<file path="src/rtl/ikaopll_pkg.sv">
// +------------------------------------------------------------------+
// | ikaopll_pkg : widths, state encoding and helpers shared by the    |
// | ikaopll sample accumulator.                  Revision: 1.0        |
// +------------------------------------------------------------------+
`default_nettype none

package ikaopll_pkg;

  localparam int ACC_W = 13;
  localparam int MIX_W = 14;
  localparam int OP_W  = 9;

  typedef enum logic {
    WAIT_SYNC = 1'b0,
    ACCUM     = 1'b1
  } acc_state_e;

  function automatic logic signed [ACC_W-1:0] sext_op(input logic [OP_W-1:0] v);
    return {{(ACC_W-OP_W){v[OP_W-1]}}, v};
  endfunction

  // Overflow shows up as disagreement between the guard bit and the sign bit.
  function automatic logic signed [ACC_W-1:0] sat_add(input logic signed [ACC_W-1:0] a,
                                                      input logic signed [ACC_W-1:0] b);
    logic signed [ACC_W:0] s;
    s = {a[ACC_W-1], a} + {b[ACC_W-1], b};
    if (s[ACC_W] != s[ACC_W-1])
      return s[ACC_W] ? {1'b1, {(ACC_W-1){1'b0}}} : {1'b0, {(ACC_W-1){1'b1}}};
    return s[ACC_W-1:0];
  endfunction

  function automatic logic signed [MIX_W-1:0] sat_mix(input logic signed [MIX_W:0] s);
    if (s[MIX_W] != s[MIX_W-1])
      return s[MIX_W] ? {1'b1, {(MIX_W-1){1'b0}}} : {1'b0, {(MIX_W-1){1'b1}}};
    return s[MIX_W-1:0];
  endfunction

endpackage

`default_nettype wire

</file>
<file path="src/rtl/ikaopll_sat_acc.sv">
// +------------------------------------------------------------------+
// | ikaopll_sat_acc : one accumulator lane (load / add / optional     |
// | clamp when IKAOPLL_ACC_SATURATE_EN is defined). Revision: 1.0     |
// +------------------------------------------------------------------+
`default_nettype none

module ikaopll_sat_acc
  import ikaopll_pkg::*;
(
  input  logic                    clk_i,
  input  logic                    rst_n_i,
  input  logic                    en_i,
  input  logic                    load_i,
  input  logic                    add_i,
  input  logic signed [ACC_W-1:0] term_i,
  output logic signed [ACC_W-1:0] acc_o
);

  logic signed [ACC_W-1:0] acc_q;
  logic signed [ACC_W-1:0] acc_d;
  logic signed [ACC_W-1:0] w_sum;

`ifdef IKAOPLL_ACC_SATURATE_EN
  assign w_sum = sat_add(acc_q, term_i);
`else
  assign w_sum = acc_q + term_i;
`endif

  always_comb begin
    acc_d = acc_q;
    if (en_i) begin
      if (load_i)
        acc_d = term_i;
      else if (add_i)
        acc_d = w_sum;
    end
  end

  always_ff @(posedge clk_i) begin
    if (!rst_n_i)
      acc_q <= '0;
    else
      acc_q <= acc_d;
  end

  assign acc_o = acc_q;

endmodule

`default_nettype wire

</file>
<file path="src/rtl/ikaopll_sample_accumulator.sv">
// +------------------------------------------------------------------+
// | ikaopll_sample_accumulator : per-frame melody/rhythm totals, mix  |
// | and valid/ack handoff. Option: IKAOPLL_ACC_SATURATE_EN. Rev: 1.0  |
// +------------------------------------------------------------------+
`default_nettype none

module ikaopll_sample_accumulator
  import ikaopll_pkg::*;
#(
  parameter int OUT_WIDTH = 16
) (
  input  logic                 i_EMUCLK,
  input  logic                 i_IC_n,
  input  logic                 i_phi1_NCEN_n,
  input  logic                 i_CYCLE_00,
  input  logic                 i_MO_CTRL,
  input  logic                 i_RO_CTRL,
  input  logic                 i_RHYTHM_EN,
  input  logic [OP_W-1:0]      i_OP_OUT,
  input  logic                 i_SAMPLE_ACK,
  output logic [ACC_W-1:0]     o_MO,
  output logic [ACC_W-1:0]     o_RO,
  output logic [OUT_WIDTH-1:0] o_MIX,
  output logic                 o_SAMPLE_VALID,
  output logic                 o_OVERRUN
);

  acc_state_e state_q;
  acc_state_e state_d;

  logic signed [ACC_W-1:0]     mo_q;
  logic signed [ACC_W-1:0]     ro_q;
  logic signed [OUT_WIDTH-1:0] mix_q;
  logic                        valid_q;
  logic                        ovr_q;

  logic                    w_en;
  logic                    w_dump;
  logic signed [ACC_W-1:0] w_cm;
  logic signed [ACC_W-1:0] w_cr;
  logic signed [ACC_W-1:0] w_acc_mo;
  logic signed [ACC_W-1:0] w_acc_ro;
  logic signed [MIX_W-1:0] w_mix;

  assign w_en   = !i_phi1_NCEN_n;
  assign w_dump = w_en && i_CYCLE_00 && (state_q == ACCUM);
  assign w_cm   = i_MO_CTRL ? sext_op(i_OP_OUT) : '0;
  assign w_cr   = (i_RO_CTRL && i_RHYTHM_EN) ? sext_op(i_OP_OUT) : '0;

`ifdef IKAOPLL_ACC_SATURATE_EN
  logic signed [MIX_W:0] w_mix_wide;
  assign w_mix_wide = (MIX_W+1)'(w_acc_mo) + ((MIX_W+1)'(w_acc_ro) <<< 1);
  assign w_mix      = sat_mix(w_mix_wide);
`else
  assign w_mix = MIX_W'(w_acc_mo) + (MIX_W'(w_acc_ro) <<< 1);
`endif

  // The CYCLE_00 slot always starts a new frame, so it loads rather than adds.
  ikaopll_sat_acc u_acc_mo (
    .clk_i   (i_EMUCLK),
    .rst_n_i (i_IC_n),
    .en_i    (w_en),
    .load_i  (i_CYCLE_00),
    .add_i   (state_q == ACCUM),
    .term_i  (w_cm),
    .acc_o   (w_acc_mo)
  );

  ikaopll_sat_acc u_acc_ro (
    .clk_i   (i_EMUCLK),
    .rst_n_i (i_IC_n),
    .en_i    (w_en),
    .load_i  (i_CYCLE_00),
    .add_i   (state_q == ACCUM),
    .term_i  (w_cr),
    .acc_o   (w_acc_ro)
  );

  always_comb begin
    state_d = state_q;
    if (w_en && i_CYCLE_00)
      state_d = ACCUM;
  end

  always_ff @(posedge i_EMUCLK) begin
    if (!i_IC_n) begin
      state_q <= WAIT_SYNC;
      mo_q    <= '0;
      ro_q    <= '0;
      mix_q   <= '0;
      valid_q <= 1'b0;
      ovr_q   <= 1'b0;
    end else begin
      state_q <= state_d;
      if (w_dump) begin
        mo_q    <= w_acc_mo;
        ro_q    <= w_acc_ro;
        mix_q   <= OUT_WIDTH'(w_mix);
        valid_q <= 1'b1;
        if (valid_q && !i_SAMPLE_ACK)
          ovr_q <= 1'b1;
      end else if (i_SAMPLE_ACK) begin
        valid_q <= 1'b0;
      end
    end
  end

  assign o_MO           = mo_q;
  assign o_RO           = ro_q;
  assign o_MIX          = mix_q;
  assign o_SAMPLE_VALID = valid_q;
  assign o_OVERRUN      = ovr_q;

endmodule

`default_nettype wire

</file>
<file path="config.mk">
export PLATFORM = ihp-sg13g2
export DESIGN_NAME = ikaopll_sample_accumulator
export DESIGN_NICKNAME = d
export VERILOG_FILES = /design/src/rtl/ikaopll_pkg.sv /design/src/rtl/ikaopll_sat_acc.sv /design/src/rtl/ikaopll_sample_accumulator.sv
export SDC_FILE = /design/constraint.sdc
export NUM_CORES = 1
export LEC_CHECK = 0
export BUFFER_PORTS_ARGS = -buffer_cell sg13g2_buf_2
export CAP_MARGIN = 0
export CORE_MARGIN = 17
export CORE_UTILIZATION = 40
export CTS_BUF_LIST = sg13g2_buf_2 sg13g2_buf_4 sg13g2_buf_8
export CTS_CLUSTER_DIAMETER = 200
export CTS_CLUSTER_SIZE = 5
export DETAILED_ROUTE_END_ITERATION = 12
export PLACE_DENSITY = 0.64
export SETUP_SLACK_MARGIN = 0.4
export SYNTH_ARGS = -nofsm -noshare
export SYNTH_HDL_FRONTEND = slang
export SYNTH_SLANG_ARGS = --single-unit
</file>
<file path="constraint.sdc">
create_clock -name i_EMUCLK -period 3.9 [get_ports i_EMUCLK]
set_input_delay 0.195 -clock i_EMUCLK [delete_from_list [all_inputs] [get_ports i_EMUCLK]]
set_output_delay 0.195 -clock i_EMUCLK [all_outputs]
set_load 0.005 [all_outputs]
</file>
* Word level (Yosys, flattened, before mapping)
Index checks and enable logic that the tools add are counted.
** Storage, ports and cells
- Register bits :: 69
- Input port bits :: 17
- Output and inout bits :: 44
- Word-level logic and storage cells :: 30
** Cells by class
- Add/sub/neg operators :: 3
- Multiplexer cells :: 8
- Bitwise operators :: 1
- Reductions and logical operators :: 10
** Operators with widths (count)
- 2-to-1 mux 13 bit :: 6
- adder 13 bit :: 2
- adder 13 x 14 -> 14 bit :: 1
- logical AND 1 bit :: 4
- AND reduction 2 bit :: 2
- nonzero test 2 bit :: 2
- zero test 1 bit :: 2
- 2-to-1 mux 1 bit :: 2
- inverter 1 bit :: 1

* Depth between registers and ports, before layout
Gate-level depths: netlist (run 1).
- Word-level depth :: 5
- Mapped depth :: 14
- Mapped depth without buffers :: 10

* Modules after synthesis
From an unflattened synthesis (run 1), not the netlist that was laid out.
** Second synthesis, totals
- Cell total of the unflattened synthesis :: 713
- Area, all modules :: 9457.4 µm²
** Modules (own cells, without submodules)
- ikaopll_sat_acc :: times used 2, cells each 204, area an instance 2512.5 µm², sequential area each 636.9 µm²
- ikaopll_sample_accumulator :: times used 1, cells each 305, area an instance 4432.4 µm², sequential area each 2057.5 µm²

* Worst setup path before layout (run 1)
No wires, ideal clock.
- Kind :: reg2reg
- Start point :: register u_acc_ro.acc_q[1], in the netlist u_acc_ro.acc_o[1]
- End point :: register u_acc_ro.acc_q[12], in the netlist u_acc_ro.acc_o[12]
- Library setup time :: 0.117 ns
- Arrival time :: 1.843 ns
- Data required time :: 3.783 ns
- Setup slack :: 1.940 ns
- Cell stages (with the launch flop) :: 14
- Buffers on the path :: 3
- Clock period less this slack :: 1.960 ns
- Cells stage by stage :: dfrbpq_1 > buf_16 > a22oi_1 > o21ai_1 > and4_1 > or3_1 > a221oi_1 > buf_2 > nand2b_1 > a21o_2 > buf_8 > or4_2 > a221oi_1 > a21o_1
** On the way
- Cells in the longest elaborated chain, start to end :: 3
** Ends and longest elaborated chain
- from (decl) :: RTL line ikaopll_sat_acc.sv:19 : logic signed [ACC_W-1:0] acc_q;
- from (signal assigned) :: RTL line ikaopll_sat_acc.sv:41 : acc_q <= '0;
- from (signal assigned) :: RTL line ikaopll_sat_acc.sv:43 : acc_q <= acc_d;
- adder 13 bit :: RTL line ikaopll_sat_acc.sv:26 : assign w_sum = acc_q + term_i;
- 2-to-1 mux 13 bit :: RTL line ikaopll_sat_acc.sv:34 : else if (add_i)
- 2-to-1 mux 13 bit :: RTL line ikaopll_sat_acc.sv:32 : if (load_i)
Every way passes these cells. The select of a mux whose other input is x is not followed.
A chain may end at the register's enable or synchronous reset.

* Worst setup path in the final report (run 1)
- Start point :: register u_acc_ro.acc_q[1], in the netlist u_acc_ro.acc_o[1]
- End point :: register u_acc_ro.acc_q[11], in the netlist u_acc_ro.acc_o[11]
The elaborated chain is that of the path after synthesis.

==> impl_metrics.ini, run 1 <==
[status]
status = finished, violations left
violations = fanout limit

[critical_path]
path_class = flop to flop
crit_arrival_ns = 2.47
rr_startpoint = u_acc_ro.acc_o[1]
cp_cell_sequence = buf_1 > a22oi_1 > o21ai_1 > and4_1 > or3_1 > a221oi_1 > nand2b_1 > a21o_2 > buf_1 > a21o_1 > a221oi_1 > a21o_1
cp.required_ns = 4.01
cp-end-kind = flop
cp_max_fo = 8
r2r_end = u_acc_ro.acc_o[11]
reg2reg_setup_slack_ns = 1.54
worstRegToRegCells = 12
critPathMaxStageDelay_ns = 0.33
setup.worst_path.start_class = flop
cp_slowest_cell = a221oi_1

[final_layout]
syn2layout_area_growth_pct = 12.6
post-route-util = 0.460
antenna_cells = 0
nNetsFinal = 843
fillers = 1457
drive_gt1_frac = 0.103

[global_route]
antenna_found_initial = 0
grt_usage = 0.0792
grt_pass1_vias = 5207
grt_max_degree = 17
grt_overflow = 0
grt_pass1_wl_mm = 32.9

[timing]
hold_slack_ns = 0.183
rsz0062_at_grt = false
fin_crit_ns = 2.36
hold_viol_final = 0
timing.final.crit_share = 0.605
report.final.slew_viol_count = 0
finalSetupViolations = 0
relSlewSlack = 0.859
max_slew.worst_pin.slew_ns = 0.354
fin_worst_skew_ns = 0.00451
finalSetupTns_ns = 0
drv_fanout = 1
fmax_mhz = 424

[clock_tree]
postCtsHoldBufs = 0
cts-root-buf = buf_8
cts_tree = done
cts.clk_slew.worst_paths_ns = 0.03
worstSkewPairLatency_ns = 0.23
clockBufferDepth = 2
cts_resized = 0
htree_levels = 4
numCtsBuffers = 17
cts_setup_buffers = 0
clock-sinks = 68

[floorplan]
start_util = 0.409
io_pins = 61
chipWidth_um = 188
core_um2 = 23200
num_rows = 40
n_tap_cell = 0
dieArea_um2 = 35300
die_height_um = 188

[min_path]
min_path_type = input pin to flop
whs_endpoint = o_SAMPLE_VALID
hold_depth = 3
hp-start = i_SAMPLE_ACK

[synth]
ys_warn_count = 1
yosys-mux-area-fraction = 0.0522
synth_compound_area_frac = 0.186
ys_types = 37
syn_avg_cell_area_um2 = 13.7
synth_comb_area_leader = simple AND/OR/NAND/NOR gates
yosys.area_share.xor_xnor = 0.0491
yosysSeqAreaShare = 0.352
syn_inst = 691
syn_area_um2 = 9460
ys_ff_latch = 68
synth-simple-area-share = 0.264
synth-main-ff-cell = dfrbpq_1

[pwr]
leakage_uw = 0.817
ir_drop_mv = 2.82
power_density_nw_per_um2 = 158

[detailed_routing]
routed_via_density = 6.20
routed_wl_mm = 20.4
vias = 5182
ant_nets = 0
drtPass1Iterations = 4
metal3_length_mm = 9.28
drtIter0Drc = 319
drcViolationCount = 0
wl_metal4_mm = 1.24
wl_metal2_mm = 9.86
wl_per_cell_um = 24.4

[placement]
place.gp.congestion = 0.510
place_hpwl_mm = 16.0
portBuffers = 60

[flow_run]
max-cap-violations = 0
-- worst max-delay path by stage --
stage,from,end,slack [ns]
floorplan,u_acc_ro.acc_o[1],u_acc_ro.acc_o[12],1.94
global placement,u_acc_ro.acc_o[1],u_acc_ro.acc_o[8],1.70
detailed placement,u_acc_ro.acc_o[1],u_acc_ro.acc_o[11],1.58
CTS,u_acc_ro.acc_o[1],u_acc_ro.acc_o[11],1.57
global route,u_acc_ro.acc_o[1],u_acc_ro.acc_o[8],1.32
finish,u_acc_ro.acc_o[1],u_acc_ro.acc_o[11],1.54
-- synth_stat cells, drive strengths merged (18+ instances only) --
master,instances,area share
o21ai,80,0.077
buf,74,0.081
nand2,71,0.055
nor2,69,0.053
dfrbpq,68,0.35
a21oi,50,0.049
and2,49,0.047
mux2,27,0.052
inv,26,0.015
xnor2,25,0.038
a22oi,18,0.021
nor3,18,0.017
-- where the power goes --
part | switching [uW] | internal [uW]
registers | 11.4 | 962
clock network | 214 | 326
logic | 107 | 58.6
-- metrics by stage --
step	area (um^2)	power, uW	std cells	setup WS, ns
after floorplan	9950	1110	758	1.94
after global placement	10200	1140	807	1.70
after detailed placement	10200	1140	807	1.58
after CTS	10700	1690	836	1.57
after global routing	10700	1740	836	1.32
final	10700	1680	836	1.54
-- cell usage in the layout, fill, tap and decap left out, types with 10 or more instances in the layout --
cell type / synthesis / routed
a22oi_1: 18 / 18
and2_1: 49 / 49
a21o_1: 10 / 10
nand2b_1: 11 / 11
nand3_1: 15 / 15
buf_8: 6 / 17
a21oi_1: 48 / 48
o21ai_1: 80 / 80
nor3_1: 18 / 18
nand2_1: 70 / 70
nor2_1: 69 / 69
dfrbpq_1: 68 / 68
a221oi_1: 15 / 15
mux2_1: 25 / 25
inv_1: 26 / 38
buf_1: 53 / 63
nand4_1: 15 / 15
xnor2_1: 25 / 25
buf_2: 2 / 60
tiehi: 1 / 68
-- logic make-up after synthesis --
| kind of cell | Yosys count |
|---|---|
| other | 1 |
| flip-flops | 68 |
| multiplexers | 27 |
| AO/OA/AOI/OAI | 175 |
| buffers and inverters | 100 |
| XOR/XNOR | 32 |
| AND/OR/NAND/NOR | 288 |
-- critical path: cells and delay by family (launching register included) --
| kind | cells | cell delay (ns) |
|---|---|---|
| flip-flops | 1 | 0.19 |
| buffers and inverters | 2 | 0.28 |
| AND/OR/NAND/NOR | 3 | 0.52 |
| AO/OA/AOI/OAI | 7 | 1.26 |
-- metal layers --
metal / track usage / up-vias / share of wire
Metal1: - / 2637 / -
Metal5: 0 / - / 0
Metal4: 0.00440 / 0 / 0.061
Metal2: 0.191 / 2309 / 0.48
Metal3: 0.129 / 236 / 0.46
-- flip-flops by register name (all words and copies together), names as in the netlist --
name and count:
o_MIX 13, o_MO 13, o_RO 13, u_acc_mo.acc_o 13, u_acc_ro.acc_o 13, o_OVERRUN 1, o_SAMPLE_VALID 1, state_q 1
-- final cells by class --
type                            count  area, um^2  share of cell area
Inverter                           26         142              0.0133
Clock inverter                     12        65.3             0.00613
Clock buffer                       17         401              0.0376
Sequential cell                    68        3330               0.313
Multi-Input combinational cell    522        5220               0.490
Tie cell                           68         494              0.0463
Timing Repair Buffer              123        1000              0.0940
No activity file was read; power rests on OpenSTA's default activity.
==> run 2: changes to the inputs <==
--- a/config.mk
+++ b/config.mk
@@ -5,6 +5,7 @@
 export SDC_FILE = /design/constraint.sdc
 export NUM_CORES = 1
 export LEC_CHECK = 0
+export ABC_AREA = 1
 export BUFFER_PORTS_ARGS = -buffer_cell sg13g2_buf_2
 export CAP_MARGIN = 0
 export CORE_MARGIN = 17
@@ -13,7 +14,7 @@
 export CTS_CLUSTER_DIAMETER = 200
 export CTS_CLUSTER_SIZE = 5
 export DETAILED_ROUTE_END_ITERATION = 12
-export PLACE_DENSITY = 0.64
+export PLACE_DENSITY = 0.68
 export SETUP_SLACK_MARGIN = 0.4
 export SYNTH_ARGS = -nofsm -noshare
 export SYNTH_HDL_FRONTEND = slang
==> constraint.sdc (replaced) <==
create_clock -name i_EMUCLK -period 2.15 [get_ports i_EMUCLK]
set_input_delay 0.1075 -clock i_EMUCLK [delete_from_list [all_inputs] [get_ports i_EMUCLK]]
set_output_delay 0.1075 -clock i_EMUCLK [all_outputs]
set_load 0.005 [all_outputs]
==> impl_metrics.ini, run 2 <==
[detailed_routing]
vias = 4135
drtPass1Iterations = 4
drcViolationCount = 0
ant_nets = 0
routed_wl_mm = 15.7
routed_via_density = 5.50
wl_per_cell_um = 20.9
drtIter0Drc = 239

[floorplan]
chipWidth_um = 173
io_pins = 61
num_rows = 36
n_tap_cell = 0
core_um2 = 18800
dieArea_um2 = 29800
die_height_um = 173
start_util = 0.408

[synth]
syn_inst = 563
ys_ff_latch = 68
netlist.top_cell.by_area = dfrbpq_1
synth_top_area_share = 0.434
synth_most_common_cell = a21oi_1
yosys-top-cells-area = dfrbpq_1 43%, a21oi_1 9.9%, o21ai_1 7.6%
synth_common_cells = 84 x a21oi_1, 69 x inv_1, 69 x nand2_1
syn_area_um2 = 7680
syn_avg_cell_area_um2 = 13.6
ys_warn_count = 1
yosysSeqAreaShare = 0.434
synth-main-ff-cell = dfrbpq_1
ys_types = 28

[timing]
fin_worst_skew_ns = 0.00685
fmax_mhz = 599
drv_fanout = 1
hold_viol_final = 0
fin_crit_ns = 1.67
finalSetupViolations = 0
relSlewSlack = 0.824
max_slew.worst_pin.slew_ns = 0.442
timing.final.crit_share = 0.777
hold_slack_ns = 0.0646
rsz0062_at_grt = true
finalSetupTns_ns = 0
report.final.slew_viol_count = 0
fin_ws_ns = 0.479

[clock_tree]
clock-sinks = 68
htree_levels = 4
numCtsBuffers = 17
cts_tree = done
cts.clk_slew.worst_paths_ns = 0.03
clockBufferDepth = 2
cts-root-buf = buf_4
worstSkewPairLatency_ns = 0.34

[critical_path]
cp_cell_sequence = nand3_1 > o21ai_1 > nand2_1 > nand2_2 > nand2_2 > nand2_2 > nand2_2 > nand2_2 > nand2_2 > nand2_2 > nand3_1 > nand2_2 > nand2_2 > nand2_2 > nand3_1 > nand2_1 > nand2_2 > nand3_1 > nand2_1 > nand2_1 > nor2b_1 > nor2b_1
critPathMaxStageDelay_ns = 0.19
r2r_end = u_acc_mo.acc_o[12]
reg2reg_setup_slack_ns = 0.48
setup.worst_path.start_class = flop
worstRegToRegCells = 22
cp_top_family = simple AND/OR/NAND/NOR gates
crit_arrival_ns = 1.89
rr_startpoint = u_acc_mo.acc_o[0]
cp_max_fo = 3
cp-end-kind = flop
cp.required_ns = 2.37
cp_slowest_cell = dfrbpq_2
crit_path_end = u_acc_mo.acc_o[12]
path_class = flop to flop
cp_common_cell = nand2_2
startpoint = u_acc_mo.acc_o[0]
worst-path-buf-inv = 0
crit_cells = 22

[global_route]
grt_pass1_vias = 3933
grt_pass1_wl_mm = 24.2
grt_overflow = 0
antenna_found_initial = 0
grt_max_degree = 17
grt_usage = 0.0721

[placement]
dp_slack_ns = 0.218
portBuffers = 60
place_hpwl_mm = 12.3
place.gp.congestion = 0.480
dp.cells = 695

[final_layout]
syn2layout_area_growth_pct = 22.8
antenna_cells = 0
layout_commonest_cell = a21oi_1
fillers = 1150
regArea_um2 = 3340
drive_gt1_frac = 0.154
final_cell_mix = 84 x a21oi_1, 79 x inv_1, 68 x tiehi
fin_cells = 752
multi_input_area_um2 = 3710
nNetsFinal = 759

[flow_run]
max-cap-violations = 0

[status]
violations = fanout limit
status = finished, violations left

[min_path]
min_path_type = input pin to flop

[pwr]
power_density_nw_per_um2 = 333
p_total_uw = 3140
leakage_uw = 0.624
ir_drop_mv = 3.40
[run 2: layout make-up]
cell class	instances	area share
clock buffers	17	0.0415
multi-input cells	391	0.393
repair buffers	125	0.110
clock inverters	12	0.00692
tie cells	68	0.0523
flip-flops and latches	68	0.354
inverters	71	0.0425
[run 2: cell families (layout without fill, tap and decap cells)]
logic type             Yosys count  count (layout)  share of synthesized area
other                            1              68                   0.000945
buffers and inverters          103             225                     0.0860
flip-flops                      68              68                      0.434
AND/OR/NAND/NOR                191             191                      0.207
AO/OA/AOI/OAI                  171             171                      0.217
XOR/XNOR                        29              29                     0.0548
[run 2: worst min path at each step]
stage | from | to | slack, ns | depth (start not counted)
2_1_floorplan | i_SAMPLE_ACK | o_SAMPLE_VALID | 0.26 | 2
3_3_place_gp | state_q | state_q | 0.29 | 2
3_5_place_dp | state_q | state_q | 0.29 | 2
4_1_cts | i_OP_OUT[0] | u_acc_mo.acc_o[0] | 0.04 | 5
5_1_grt | i_OP_OUT[0] | u_acc_mo.acc_o[0] | 0.05 | 5
6_report | i_OP_OUT[2] | u_acc_ro.acc_o[2] | 0.06 | 5
[run 2: through the flow]
stage               utilization  area (um^2)
floorplan                     -         8160
global placement          0.463         8710
detailed placement        0.463         8710
CTS                       0.490         9220
global route              0.501         9430
finish                    0.501         9430
[run 2: power by group]
part           total, uW  internal (uW)  switching (uW)
sequential          1840           1790            41.2
combinational        357            138             220
clock                947            577             369
[run 2: worst min-delay path: stages]
cell     delay (ns)
buf_2          0.07
nand2_1        0.05
nor2_1         0.03
a21oi_1        0.04
a21oi_1        0.05
[run 2: per-layer routing]
layer   vias to the layer above  GRT usage  wire length [um]
Metal1                     2225          -                 -
Metal2                     1782      0.173              7850
Metal3                      128      0.121              7230
Metal4                        0          0               625
Metal5                        -          0                 0
[run 2: what timing repair did]
action	in CTS	in global routing
cloned	0	0
resized for setup	0	14
hold endpoints to repair	3	0
hold buffers	2	0
pin swaps	1	11
endpoints found under the setup margin	4	9
setup buffers	2	24
==> run 3: changes to the inputs <==
--- a/config.mk
+++ b/config.mk
@@ -14,7 +14,7 @@
 export CTS_CLUSTER_DIAMETER = 200
 export CTS_CLUSTER_SIZE = 5
 export DETAILED_ROUTE_END_ITERATION = 12
-export PLACE_DENSITY = 0.68
+export PLACE_DENSITY = 0.65
 export SETUP_SLACK_MARGIN = 0.4
 export SYNTH_ARGS = -nofsm -noshare
 export SYNTH_HDL_FRONTEND = slang
==> constraint.sdc (replaced) <==
create_clock -name i_EMUCLK -period 1.57 [get_ports i_EMUCLK]
set_input_delay 0.0785 -clock i_EMUCLK [delete_from_list [all_inputs] [get_ports i_EMUCLK]]
set_output_delay 0.0785 -clock i_EMUCLK [all_outputs]
set_load 0.005 [all_outputs]
==> impl_metrics.ini, run 3 (same netlist as run 2, synthesis figures left out) <==
[timing]
report.final.slew_viol_count = 0
fin_ws_ns = -0.133
finalSetupTns_ns = -0.658
drv_fanout = 1
rsz0062_at_grt = true
fin_worst_skew_ns = 0.00719
hold_slack_ns = 0.0407
fmax_mhz = 587
fin_crit_ns = 1.70
hold_viol_final = 0
max_slew.worst_pin.slew_ns = 0.203
timing.final.crit_share = 1.08
relSlewSlack = 0.919
finalSetupViolations = 12

[global_route]
grt_pass1_vias = 4418
grt_max_degree = 17
grt_overflow = 0
grt_usage = 0.0811
grt_pass1_wl_mm = 27.3
antenna_found_initial = 0

[final_layout]
nNetsFinal = 845
syn2layout_area_growth_pct = 33.5
antenna_cells = 0
drive_gt1_frac = 0.193
multi_input_area_um2 = 3800
regArea_um2 = 3340
final_cell_mix = 127 x buf_1, 78 x buf_2, 75 x inv_1, 75 x a21oi_1, 68 x tiehi
post-route-util = 0.545
fillers = 1098
layout_commonest_cell = buf_1

[min_path]
hp-start = i_OP_OUT[0]
hold_depth = 5
min_path_type = input pin to flop
whs_endpoint = u_acc_mo.acc_o[0]

[critical_path]
worst-path-buf-inv = 16
cp_top_family = buffers and inverters
cp-end-kind = flop
cp.required_ns = 1.79
rr_startpoint = u_acc_ro.acc_o[1]
startpoint = u_acc_ro.acc_o[1]
crit_arrival_ns = 1.92
setup.worst_path.start_class = flop
cp_common_cell = buf_1
cp_max_fo = 3
cp_cell_sequence = xnor2_1 > buf_1 > buf_1 > buf_1 > buf_1 > buf_1 > buf_1 > buf_1 > buf_1 > buf_1 > buf_1 > buf_1 > buf_2 > buf_2 > buf_1 > buf_1 > buf_1 > xnor2_1 > a21oi_1
worstRegToRegCells = 19
reg2reg_setup_slack_ns = -0.13
critPathMaxStageDelay_ns = 0.20
cp_slowest_cell = dfrbpq_2
path_class = flop to flop
r2r_end = o_MIX[2]

[floorplan]
chipWidth_um = 173
die_height_um = 173
dieArea_um2 = 29800
io_pins = 61
start_util = 0.408
num_rows = 36
core_um2 = 18800
n_tap_cell = 0

[placement]
place.gp.congestion = 0.484
place_hpwl_mm = 12.9
portBuffers = 60

[clock_tree]
clock-sinks = 68
clockBufferDepth = 2
cts.clk_slew.worst_paths_ns = 0.03
htree_levels = 4
worstSkewPairLatency_ns = 0.34
cts-root-buf = buf_4
numCtsBuffers = 17
cts_tree = done

[status]
violations = fanout limit, setup timing
status = finished, violations left

[detailed_routing]
drtPass1Iterations = 5
drtIter0Drc = 357
drcViolationCount = 0
ant_nets = 0
wl_per_cell_um = 20.4
vias = 4435
routed_wl_mm = 17.1
routed_via_density = 5.29

[pwr]
power_density_nw_per_um2 = 429
leakage_uw = 0.585
ir_drop_mv = 28.1

[flow_run]
max-cap-violations = 0
-- run 3: area by class of cell --
class | instances | share of cell area
inverters | 71 | 0.0402
tie cells | 68 | 0.0482
clock inverters | 12 | 0.00637
clock buffers | 17 | 0.0382
multi-input cells | 391 | 0.371
flip-flops and latches | 68 | 0.326
repair buffers | 211 | 0.171
-- run 3: power breakdown --
| group | switching [uW] | internal, uW | total, uW |
|---|---|---|---|
| Clock | 512 | 791 | 1300 |
| Combinational | 340 | 243 | 583 |
| Sequential | 57.7 | 2460 | 2520 |
-- run 3: worst max-delay path by stage --
stage | endpoint | cells past startpoint
3_3_place_gp | u_acc_ro.acc_o[12] | 19
3_5_place_dp | u_acc_ro.acc_o[12] | 19
2_1_floorplan | u_acc_ro.acc_o[12] | 18
6_report | o_MIX[2] | 19
4_1_cts | u_acc_mo.acc_o[12] | 21
5_1_grt | o_MIX[2] | 19
-- run 3: metrics by stage --
step	setup WS [ns]	cell area (um^2)	power (uW)	instances
4_1_cts	-0.0376	10100	4410	829
6_report	-0.133	10200	4400	838
3_5_place_dp	-0.104	9160	3050	745
3_3_place_gp	-0.0428	9160	3030	745
2_1_floorplan	0.0522	8220	2870	630
5_1_grt	-0.246	10200	4590	838
-- run 3: worst min-delay path, cell delays in order --
cell and delay, ns:
buf_2 0.08, nand2_1 0.05, inv_1 0.03, a22oi_1 0.07, nor3_1 0.04
-- run 3: timing repair --
item / in CTS / in global routing
hold endpoints to repair: 2 / 0
hold buffers: 2 / 0
setup buffers: 53 / 9
pin swaps: 16 / 19
gates cloned: 0 / 0
endpoints found under the setup margin: 28 / 43
gates resized for setup: 20 / 24
-- run 3: layer usage --
layer   vias to the layer above  global-route usage  wire length [um]
Metal5                        -                   0                 0
Metal3                      136               0.125              7470
Metal4                        0             0.00261               825
Metal2                     1907               0.206              8820
Metal1                     2392                   -                 -
